## config.mk

```make
export PLATFORM = asap7
export DESIGN_NAME = sync_arith_result_buffer
export DESIGN_NICKNAME = d
export VERILOG_FILES = /design/src/rtl/sync_arith_result_buffer.sv
export SDC_FILE = /design/constraint.sdc
export NUM_CORES = 1
export LEC_CHECK = 0
export BUFFER_PORTS_ARGS = -buffer_cell BUFx2_ASAP7_75t_R
export CAP_MARGIN = 30
export CORE_AREA = 0.5 0.5 27.6 27.8
export CORNER = TC
export CTS_CLUSTER_SIZE = 12
export DETAILED_ROUTE_END_ITERATION = 16
export DIE_AREA = 0 0 28.1 28.3
export PLACE_DENSITY = 0.61
export SETUP_SLACK_MARGIN = 15.0
export SYNTH_ARGS = -nofsm -noshare
export SYNTH_HDL_FRONTEND = slang
export SYNTH_SLANG_ARGS = --single-unit
export TNS_END_PERCENT = 100
```

## constraint.sdc

```tcl
# times in ps, capacitances in fF
create_clock -name clk -period 520 [get_ports clk]
set_input_delay 156 -clock clk [delete_from_list [all_inputs] [get_ports clk]]
set_output_delay 156 -clock clk [all_outputs]
set_load 3 [all_outputs]
```

## src/rtl/sync_arith_result_buffer.sv

```systemverilog
// rtl/sync_arith_result_buffer.sv - FIFO for arithmetic results with sticky status and drop counter
// Entries are {op, status, result}; full/empty come from the count, never from pointer comparison.
module sync_arith_result_buffer #(
  parameter int M     = 32,
  parameter int DEPTH = 8,
  parameter int AW    = $clog2(DEPTH)
) (
  input  logic           clk,
  input  logic           i_reset,
  input  logic           i_valid,
  input  logic [M-1:0]   i_result,
  input  logic [3:0]     i_status,
  input  logic [3:0]     i_op,
  output logic           o_full,
  output logic           o_almost_full,
  output logic           o_valid,
  input  logic           i_ready,
  output logic [M-1:0]   o_data,
  output logic [3:0]     o_data_status,
  output logic [3:0]     o_data_op,
  output logic [AW:0]    o_count,
  input  logic           i_clear_sticky,
  output logic [3:0]     o_sticky_status,
  output logic [7:0]     o_drop_cnt
);

  localparam int            EW        = M + 8;
  localparam logic [AW:0]   FULL_CNT  = (AW+1)'(DEPTH);
  localparam logic [AW:0]   AFULL_CNT = (AW+1)'(DEPTH - 1);
  localparam logic [AW:0]   CNT_ONE   = (AW+1)'(1);
  localparam logic [AW-1:0] PTR_ONE   = AW'(1);

  logic [EW-1:0] mem [DEPTH];
  logic [AW-1:0] wr_ptr;
  logic [AW-1:0] rd_ptr;
  logic [AW:0]   count;
  logic [AW:0]   count_next;
  logic [3:0]    sticky;
  logic [3:0]    sticky_next;
  logic [7:0]    drop_cnt;
  logic [7:0]    drop_next;
  logic [EW-1:0] head;
  logic          push;
  logic          pop;
  logic          drop;

  assign o_valid       = (count != '0);
  assign o_full        = (count == FULL_CNT);
  assign o_almost_full = (count >= AFULL_CNT);

  // The producer cannot stall, so a pop in the same cycle is what makes room at full.
  assign pop  = o_valid && i_ready;
  assign push = i_valid && (!o_full || pop);
  assign drop = i_valid && o_full && !pop;

  always_comb begin
    count_next = count;
    if (push && !pop) begin
      count_next = count + CNT_ONE;
    end else if (pop && !push) begin
      count_next = count - CNT_ONE;
    end
  end

  always_comb begin
    sticky_next = i_clear_sticky ? 4'b0000 : sticky;
    if (push) begin
      sticky_next = sticky_next | i_status;
    end
  end

  always_comb begin
    drop_next = i_clear_sticky ? 8'd0 : drop_cnt;
    if (drop && (drop_next != 8'hff)) begin
      drop_next = drop_next + 8'd1;
    end
  end

  always_ff @(posedge clk or posedge i_reset) begin
    if (i_reset) begin
      wr_ptr   <= '0;
      rd_ptr   <= '0;
      count    <= '0;
      sticky   <= 4'b0000;
      drop_cnt <= 8'd0;
    end else begin
      if (push) begin
        wr_ptr <= wr_ptr + PTR_ONE;
      end
      if (pop) begin
        rd_ptr <= rd_ptr + PTR_ONE;
      end
      count    <= count_next;
      sticky   <= sticky_next;
      drop_cnt <= drop_next;
    end
  end

  always_ff @(posedge clk) begin
    if (push) begin
      mem[wr_ptr] <= {i_op, i_status, i_result};
    end
  end

  // Head is read straight from the array; zeroed while empty so stale entries never leak out.
  assign head          = mem[rd_ptr];
  assign o_data        = o_valid ? head[M-1:0]   : '0;
  assign o_data_status = o_valid ? head[M+3:M]   : 4'b0000;
  assign o_data_op     = o_valid ? head[M+7:M+4] : 4'b0000;

  assign o_count         = count;
  assign o_sticky_status = sticky;
  assign o_drop_cnt      = drop_cnt;

endmodule

```

---- Yosys cells after proc, flatten, opt, wreduce, memory -nomap -nowiden ----
Memories as Yosys holds them, arrays and structs flattened.
Index checks and enable logic that the tools add are counted.
word-level totals
  register bits ........................... 22
  memories ................................ 1
  bits in writable memories ............... 320
  output and inout port bits .............. 59
  word-level logic and storage cells ...... 39
  input port bits ......................... 45
memory list
  name  depth  bits a word  read ports  clocked after memory_dff  write ports  RTL line  source
  mem   8      40           1           0                         1            33        logic [EW-1:0] mem [DEPTH];
cells by class
  $add $sub $neg .......................... 5
  eq/ne operators ......................... 2
  muxes and demuxes ....................... 11
  magnitude comparators ................... 1
  reduce and logical (&&, ||, !) cells .... 13
  bitwise operators ....................... 1
operators by type and width
  kind                 number
  $mux 32              1
  $mux 4               6
  $mux 8               2
  $add 8x1->8 const B  1
  $ne 8x8->1 const B   1
  $logic_and 1x1->1    7
  $add 3x1->3 const B  2
  $add 4x1->4 const B  1
  $eq 4x4->1 const B   1
  $ge 4x3->1 const B   1
  $or 4x4->4           1
  $reduce_bool 4->1    1
  $sub 4x1->4 const B  1
  $logic_not 1->1      3
  $mux 1               2
  $reduce_bool 2->1    1
  $logic_or 1x1->1     1

---- Logic depth before layout (Yosys ltp) ----
Gate-level depths: netlist (run 1).
  depth in word-level cells ............... 8
  gate-level depth with buffers ........... 11
  depth with buffers taken out ............ 9

---- Worst setup path before layout (run 1) ----
Ideal clock, no wire load.
  path type ............................... input -> register
  start point ............................. input i_ready
  end point ............................... register count[1] (netlist: o_count[1])
  buffers on the path ..................... 2
  data arrival time ....................... 422.7 ps
  slack ................................... 70.5 ps
  setup time .............................. 26.7 ps
  stages on the path ...................... 9
  required time ........................... 493.3 ps
  path through ............................ OR4x1 BUFx6f BUFx6f AND2x2 NAND2x1 FAx1 OAI21x1 AOI22x1 OAI21x1
on the way
  longest elaborated chain between the ends .. 6
  elaborated cells on any way between the ends .. 9
  those cells by class .................... mux: 1; reduce/logical: 8
ends and longest elaborated chain
  element                      RTL line  source
  from (decl)                  17        input logic i_ready,
  $logic_and 1x1->1 (*)        52        assign pop = o_valid && i_ready;
  $logic_or 1x1->1             53        assign push = i_valid && (!o_full || pop);
  $logic_and 1x1->1            53
  $logic_not 1->1              60        end else if (pop && !push) begin
  $logic_and 1x1->1            60
  $reduce_bool 2->1 (no line)  -
  to (signal assigned)         93        count <= count_next;
  to (decl)                    36        logic [AW:0] count;
Mark *: on every way between the ends. The rest lies on a longest branch, timed or not.
A chain may end at the register's enable or synchronous reset.

---- Worst setup path after layout (run 1) ----
  start point ............................. register rd_ptr[1]
  end point ............................... output o_data[21]
on the way
  longest elaborated chain between the ends .. 2
ends and longest elaborated chain
  element                 RTL line  source
  from (decl)             35        logic [AW-1:0] rd_ptr;
  from (signal assigned)  91        rd_ptr <= rd_ptr + PTR_ONE;
  $mem_v2 8x40            -
  $mux 32                 107       assign o_data = o_valid ? head[M-1:0] : '0;
  to (decl)               18        output logic [M-1:0] o_data,
Every way passes these cells.

==> results of run 1 <==
[flip-flops by register name, indices dropped and copies added, names as in the netlist]
register         count
wr_ptr               3
o_sticky_status      4
rd_ptr               3
mem                320
o_drop_cnt           8
o_count              4
[what timing repair did]
action,4_1_cts,5_1_grt
cloned,3,22
pin swaps,20,47
endpoints found under the setup margin,41,40
setup buffers,4,3
gates resized for setup,62,86
[power by group]
part	total [mW]	internal (mW)	switching [mW]	leakage (nW)
sequential	1.60	1.41	0.182	76.8
combinational	2.45	1.26	1.19	147
clock	0.777	0.464	0.313	18.1
total	4.83	3.14	1.69	242
[synth_stat cells]
cell,count,area [um2]
OAI21x1,3,0.350
OR3x1,87,7.61
OA31x2,3,0.656
OR5x1,5,0.583
BUFx6f,10,1.46
NAND3x2,8,2.33
OR4x1,4,0.408
AO21x2,250,25.5
AND3x1,51,4.46
AND2x2,6,0.525
DFFHQNx1,320,93.3
BUFx12f,1,0.262
NOR2x1,7,0.612
AO32x1,4,0.467
AOI22x1,1,0.146
AND5x1,2,0.233
BUFx3,30,2.62
AND4x1,326,33.3
AOI211x1,1,0.175
TIEHIx1,1,0.0437
AOI21x1,2,0.233
OAI22x1,1,0.146
FAx1,1,0.204
DFFASRHQNx1,22,8.34
INVx1,347,15.2
OA21x2,2,0.204
AO21x1,76,6.65
XOR2x2,1,0.160
OR2x2,6,0.525
INVx3,1,0.0729
NAND2x1,167,14.6
XNOR2x2,6,0.962
OA211x2,161,18.8
BUFx2,169,12.3
[kinds of logic (layout without fill, tap and decap cells)]
kind of cell | after synthesis | in the layout | synth area share
AOI/OAI and AO/OA | 504 | 504 | 0.210
xor gates and xnor gates | 7 | 7 | 0.00443
adders and majority gates | 1 | 1 | 0.000805
buffers and inverters | 558 | 576 | 0.126
DFF | 342 | 342 | 0.401
other | 1 | 22 | 0.000173
and+or+nand+nor | 669 | 669 | 0.257
[final cells by class]
| type | instances | share of cell area |
|---|---|---|
| clock buffer | 43 | 0.0414 |
| clock inverter | 1 | 0.000365 |
| inverter | 348 | 0.0548 |
| multi-input combinational | 1181 | 0.433 |
| sequential | 342 | 0.363 |
| tap | 251 | 0.0262 |
| tie | 22 | 0.00344 |
| timing repair buffer | 184 | 0.0772 |
[critical path, cell delays in order (launching register included)]
cell and delay [ps]:
DFFASRHQNx1 71, INVx3 32, BUFx12f 29, OA211x2 57, OR3x1 30, AND3x1 20, BUFx2 24
[path summary, 6_finish.rpt]
path,endpoint,cells after the start,slack [ps]
max in group asynchronous,wr_ptr[2]$_DFFE_PP0P_,2,361
hold reg to reg,o_drop_cnt[7]$_DFF_PP0_,1,62
min in group asynchronous,o_drop_cnt[7]$_DFF_PP0_,2,117
hold / removal,o_drop_cnt[7]$_DFF_PP0_,1,62
setup reg to reg,mem[1][26]$_DFFE_PP_,5,129
setup / recovery,o_data[21],6,-13
[metal layers]
layer | wire, um | share of wire | GRT usage
M2 | 2710 | 0.39 | 0.240
M3 | 3350 | 0.48 | 0.197
M4 | 760 | 0.11 | 0.0217
M5 | 154 | 0.022 | 0.0195
M6 | 0 | 0 | 0
M7 | 0 | 0 | 0
==> results.py, run 1 <==
metrics = {
    "clocking": {
        "cts_tree": "built",
        "cts_made_buffers": 34,
        "clk_pin_slew_ps": 13,
        "clockRootBuffer": "BUFx8",
        "insertion_delay_ps": 90,
        "cts.htree.levels": 2,
        "clock_sinks": 342,
        "postCtsHoldBufs": 0,
        "clk_path_buf_depth": 3,
    },
    "global_route": {
        "grt_max_degree": 124,
        "grt_pass1_vias": 17500,
        "grt_usage": 0.0982,
        "grt.overflow.total": 0,
        "grt_pass1_wl_mm": 9.94,
    },
    "floorplan": {
        "initial_core_util": 0.347,
        "die_area_um2": 795,
        "core_area_um2": 730,
        "io_pins": 104,
        "num_rows": 100,
        "fp.dieW_um": 28.1,
        "die_h_um": 28.3,
    },
    "final_layout": {
        "multi_input_area_um2": 121,
        "final-instance-count-excl-fill": 2372,
        "seq_area_um2": 102,
        "area_delta_synth_final_pct": 10.4,
        "fin_area_um2": 280,
        "final_cell_mix": "344 x INVx1, 325 x AND4x1, 320 x DFFHQNx1",
        "fillers": 3552,
        "diodes": 0,
        "layout_commonest_cell": "INVx1",
        "final_core_util": 0.383,
        "nNetsFinal": 2159,
        "final_layout_size_suffix_gt1_frac": 0.331,
    },
    "timing": {
        "hold_violations": 0,
        "fin_worst_skew_ps": 7.56,
        "fmax_ghz": 1.88,
        "min_period_ps": 533,
        "relSlewSlack": 0.121,
        "fin_crit_sh": 1.03,
        "setup_viol": 12,
        "drv_slew": 0,
        "finalWorstSetupSlack_ps": -13.3,
        "grt_setup_unrepaired": "yes",
        "timing.setup.tns_ps": -68.8,
        "tightestPinTransition_ps": 281,
        "hold_slack_ps": 62.3,
    },
    "pwr": {
        "p_leak_nw": 242,
        "vdd_drop_max_uv": 6450,
        "power.density_nw_per_um2": 17300,
        "finalPower_mw": 4.83,
    },
    "yosys": {
        "synthesis.area_um2": 253,
        "syn_inst": 2082,
        "synth.distinct_cells": 34,
        "yosysSeqAreaShare": 0.401,
        "yosysWarningCount": 1,
        "syn_area_per_cell_um2": 0.122,
        "synth_seq_cells": 342,
    },
    "job": {
        "maxCapViolations": 0,
    },
    "placed_design": {
        "pre_cts_ws_ps": 60.1,
        "place_area_um2": 258,
        "gp_congestion": 0.528,
        "io_buffers": 103,
        "dpl.hpwl_mm": 3.52,
        "placedCellCount": 2296,
    },
    "setup_path": {
        "worst_ep_required_time_ps": 364,
        "start_kind": "flip-flop",
        "critPathLaunch": "rd_ptr[1]$_DFFE_PP0P_",
        "critical_path_class": "reg -> out",
        "cp_max_fo": 29,
        "cp_data_arrival_time_ps": 377,
        "cp-end-kind": "primary output",
        "regToRegStartpoint": "wr_ptr[0]$_DFFE_PP0P_",
    },
    "routing": {
        "firstDrtPassIters": 4,
        "dr_total_vias": 19900,
        "drt_iter0_drc": 484,
        "detail-route-antenna-nets": 0,
        "drcViolationCount": 0,
        "wl_mm": 6.98,
        "post_drt_wl_per_cell_um": 2.94,
        "vias_per_cell": 8.37,
    },
    "worst_hold_path": {
        "worstHoldStart": "o_drop_cnt[7]$_DFF_PP0_",
        "hold_class": "reg -> reg",
    },
    "status": {
        "violations": "setup timing",
        "status": "finished with violations",
    },
}
No activity file was read; power rests on OpenSTA's default activity.
==> inputs of run 2 (changes only) <==
--- a/config.mk
+++ b/config.mk
@@ -7,12 +7,12 @@
 export LEC_CHECK = 0
 export BUFFER_PORTS_ARGS = -buffer_cell BUFx2_ASAP7_75t_R
 export CAP_MARGIN = 30
-export CORE_AREA = 0.5 0.5 27.6 27.8
+export CORE_AREA = 0.5 0.5 24.9 25.1
 export CORNER = TC
 export CTS_CLUSTER_SIZE = 12
 export DETAILED_ROUTE_END_ITERATION = 16
-export DIE_AREA = 0 0 28.1 28.3
-export PLACE_DENSITY = 0.61
+export DIE_AREA = 0 0 25.4 25.6
+export PLACE_DENSITY = 0.7
 export SETUP_SLACK_MARGIN = 15.0
 export SYNTH_ARGS = -nofsm -noshare
 export SYNTH_HDL_FRONTEND = slang
==> constraint.sdc (replaced) <==
# times in ps, capacitances in fF
create_clock -name clk -period 667 [get_ports clk]
set_input_delay 200.1 -clock clk [delete_from_list [all_inputs] [get_ports clk]]
set_output_delay 200.1 -clock clk [all_outputs]
set_load 3 [all_outputs]
==> results.py, run 2 (synthesis results as in run 1) <==
metrics = {
    "final_layout": {
        "fillers": 2915,
        "area_delta_synth_final_pct": 4.59,
        "layout_commonest_cell": "INVx1",
        "largest-register": "mem",
        "final_cell_mix": "344 x INVx1, 326 x AND4x1, 320 x DFFHQNx1",
        "final_layout_size_suffix_gt1_frac": 0.299,
        "largest_reg_flops": 320,
        "nNetsFinal": 2102,
        "fin_area_um2": 265,
        "diodes": 0,
    },
    "setup_path": {
        "reg2regPathDepth": 4,
        "start_kind": "flip-flop",
        "path_cells": "BUFx6f -> NAND2x1 -> OA211x2 -> OR3x1 -> AND3x1 -> BUFx2",
        "critical_path_class": "reg -> out",
        "cpPeakStageDelay_ps": 85,
        "path_delay_family": "simple AND/OR/NAND/NOR gates",
        "cp_num_cells": 6,
        "cp-endpoint": "o_data[16]",
        "cp_data_arrival_time_ps": 429,
        "worst_ep_required_time_ps": 467,
        "critPathLaunch": "rd_ptr[0]$_DFFE_PP0P_",
        "r2r_slack_ps": 220,
        "cp_max_fo": 81,
        "cpMaxStageDelayCell": "DFFASRHQNx1",
        "cp.buffers_inverters": 2,
        "rr_endpoint": "mem[3][7]$_DFFE_PP_",
        "cp-end-kind": "primary output",
        "regToRegStartpoint": "wr_ptr[0]$_DFFE_PP0P_",
    },
    "timing": {
        "setup_viol": 0,
        "relSlewSlack": 0.245,
        "tightestPinTransition_ps": 242,
        "fin_crit_sh": 0.942,
        "hold_violations": 0,
        "hold_slack_ps": 63.0,
        "min_period_ps": 629,
        "fmax_ghz": 1.59,
        "fin_worst_skew_ps": 9.90,
        "grt_setup_unrepaired": "no",
        "drv_slew": 0,
        "timing.setup.tns_ps": 0,
    },
    "pwr": {
        "vdd_drop_max_uv": 4610,
        "power.density_nw_per_um2": 13200,
        "clkPwrFrac": 0.170,
        "switching_power_mw": 1.22,
        "p_leak_nw": 222,
        "p_int_mw": 2.29,
        "p_sw_frac": 0.348,
        "pwr-share-seq": 0.354,
        "power_frac_comb": 0.475,
    },
    "clocking": {
        "clockRootBuffer": "BUFx8",
        "insertion_delay_ps": 92,
        "postCtsSetupBuffers": 0,
        "clock_sinks": 342,
        "cts.htree.levels": 2,
        "clk_pin_slew_ps": 13,
        "clk_path_buf_depth": 3,
        "postCtsHoldBufs": 0,
        "cts-resized-gates": 0,
        "cts_tree": "built",
        "cts_made_buffers": 34,
    },
    "routing": {
        "firstDrtPassIters": 4,
        "drcViolationCount": 0,
        "routedLengthm2_mm": 2.36,
        "vias_per_cell": 8.55,
        "detail-route-antenna-nets": 0,
        "dr_total_vias": 19200,
        "routed-wl-m4_um": 674,
        "dr_wl_m3_mm": 2.95,
        "wl_mm": 6.15,
        "drt_iter0_drc": 566,
        "post_drt_wl_per_cell_um": 2.74,
    },
    "floorplan": {
        "die_h_um": 25.6,
        "initial_core_util": 0.428,
        "io_pins": 104,
        "core_area_um2": 592,
        "fp.dieW_um": 25.4,
        "die_area_um2": 650,
        "num_rows": 90,
    },
    "status": {
        "status": "finished, final reports clean",
    },
    "global_route": {
        "grt.overflow.total": 0,
        "grt_usage": 0.112,
        "grt_max_degree": 152,
        "grt_pass1_wl_mm": 9.25,
        "grt_pass1_vias": 17300,
    },
    "placed_design": {
        "io_buffers": 103,
        "gp_congestion": 0.534,
        "place_area_um2": 253,
        "dpl.hpwl_mm": 3.02,
    },
    "worst_hold_path": {
        "hold_class": "reg -> reg",
    },
    "job": {
        "maxCapViolations": 0,
    },
}
[run 2: cell count changes in the layout (fill, tap and decap cells not counted), moves of 12 or more]
cell / change
BUFx6f: -12
BUFx2: +27
NAND2x1: +24
NAND2x2: -24
BUFx3: -42
BUFx12f: -18
[run 2: final cells by class]
| class | count | area [um2] | share of cell area |
|---|---|---|---|
| inverter | 348 | 15.3 | 0.0577 |
| tie | 22 | 0.962 | 0.00363 |
| clock inverter | 1 | 0.102 | 0.000385 |
| tap | 180 | 5.25 | 0.0198 |
| clock buffer | 42 | 11.5 | 0.0434 |
| sequential | 342 | 102 | 0.384 |
| multi-input combinational | 1181 | 120 | 0.452 |
| timing repair buffer | 127 | 10.5 | 0.0395 |
[run 2: metrics by stage]
stage          std cells  setup WS (ps)  utilization  power, mW
6_report            2243           38.4        0.448       3.50
5_1_grt             2243           28.9        0.448       3.62
4_1_cts             2242           58.8        0.447       3.50
3_5_place_dp        2199            139        0.428       2.91
3_3_place_gp        2199            143        0.428       2.90
2_1_floorplan       2103            173            -       2.67
[run 2: worst min-delay path by stage]
stage / depth (start not counted) / slack (ps) / to / start
final: 1 / 63 / o_drop_cnt[7]$_DFF_PP0_ / o_drop_cnt[7]$_DFF_PP0_
after CTS: 1 / 63 / o_drop_cnt[7]$_DFF_PP0_ / o_drop_cnt[7]$_DFF_PP0_
after floorplan: 1 / 59 / o_drop_cnt[7]$_DFF_PP0_ / o_drop_cnt[7]$_DFF_PP0_
after global placement: 1 / 63 / o_drop_cnt[7]$_DFF_PP0_ / o_drop_cnt[7]$_DFF_PP0_
after global routing: 1 / 66 / o_drop_cnt[7]$_DFF_PP0_ / o_drop_cnt[7]$_DFF_PP0_
after detailed placement: 1 / 62 / o_drop_cnt[7]$_DFF_PP0_ / o_drop_cnt[7]$_DFF_PP0_
[run 2: power groups by stage]
| stage | Clock [mW] | Sequential, mW | Combinational, mW |
|---|---|---|---|
| detailed placement | 0 | 1.26 | 1.65 |
| finish | 0.597 | 1.24 | 1.67 |
| CTS | 0.598 | 1.24 | 1.66 |
| global route | 0.619 | 1.26 | 1.74 |
| global placement | 0 | 1.26 | 1.64 |
| floorplan | 0 | 1.24 | 1.42 |
[run 2: metal layers]
metal	share of wire	vias up	track usage
M1	-	7116	-
M2	0.38	10500	0.273
M3	0.48	1412	0.226
M4	0.11	138	0.0240
M5	0.027	0	0.0221
M6	0	0	0
M7	0	-	0
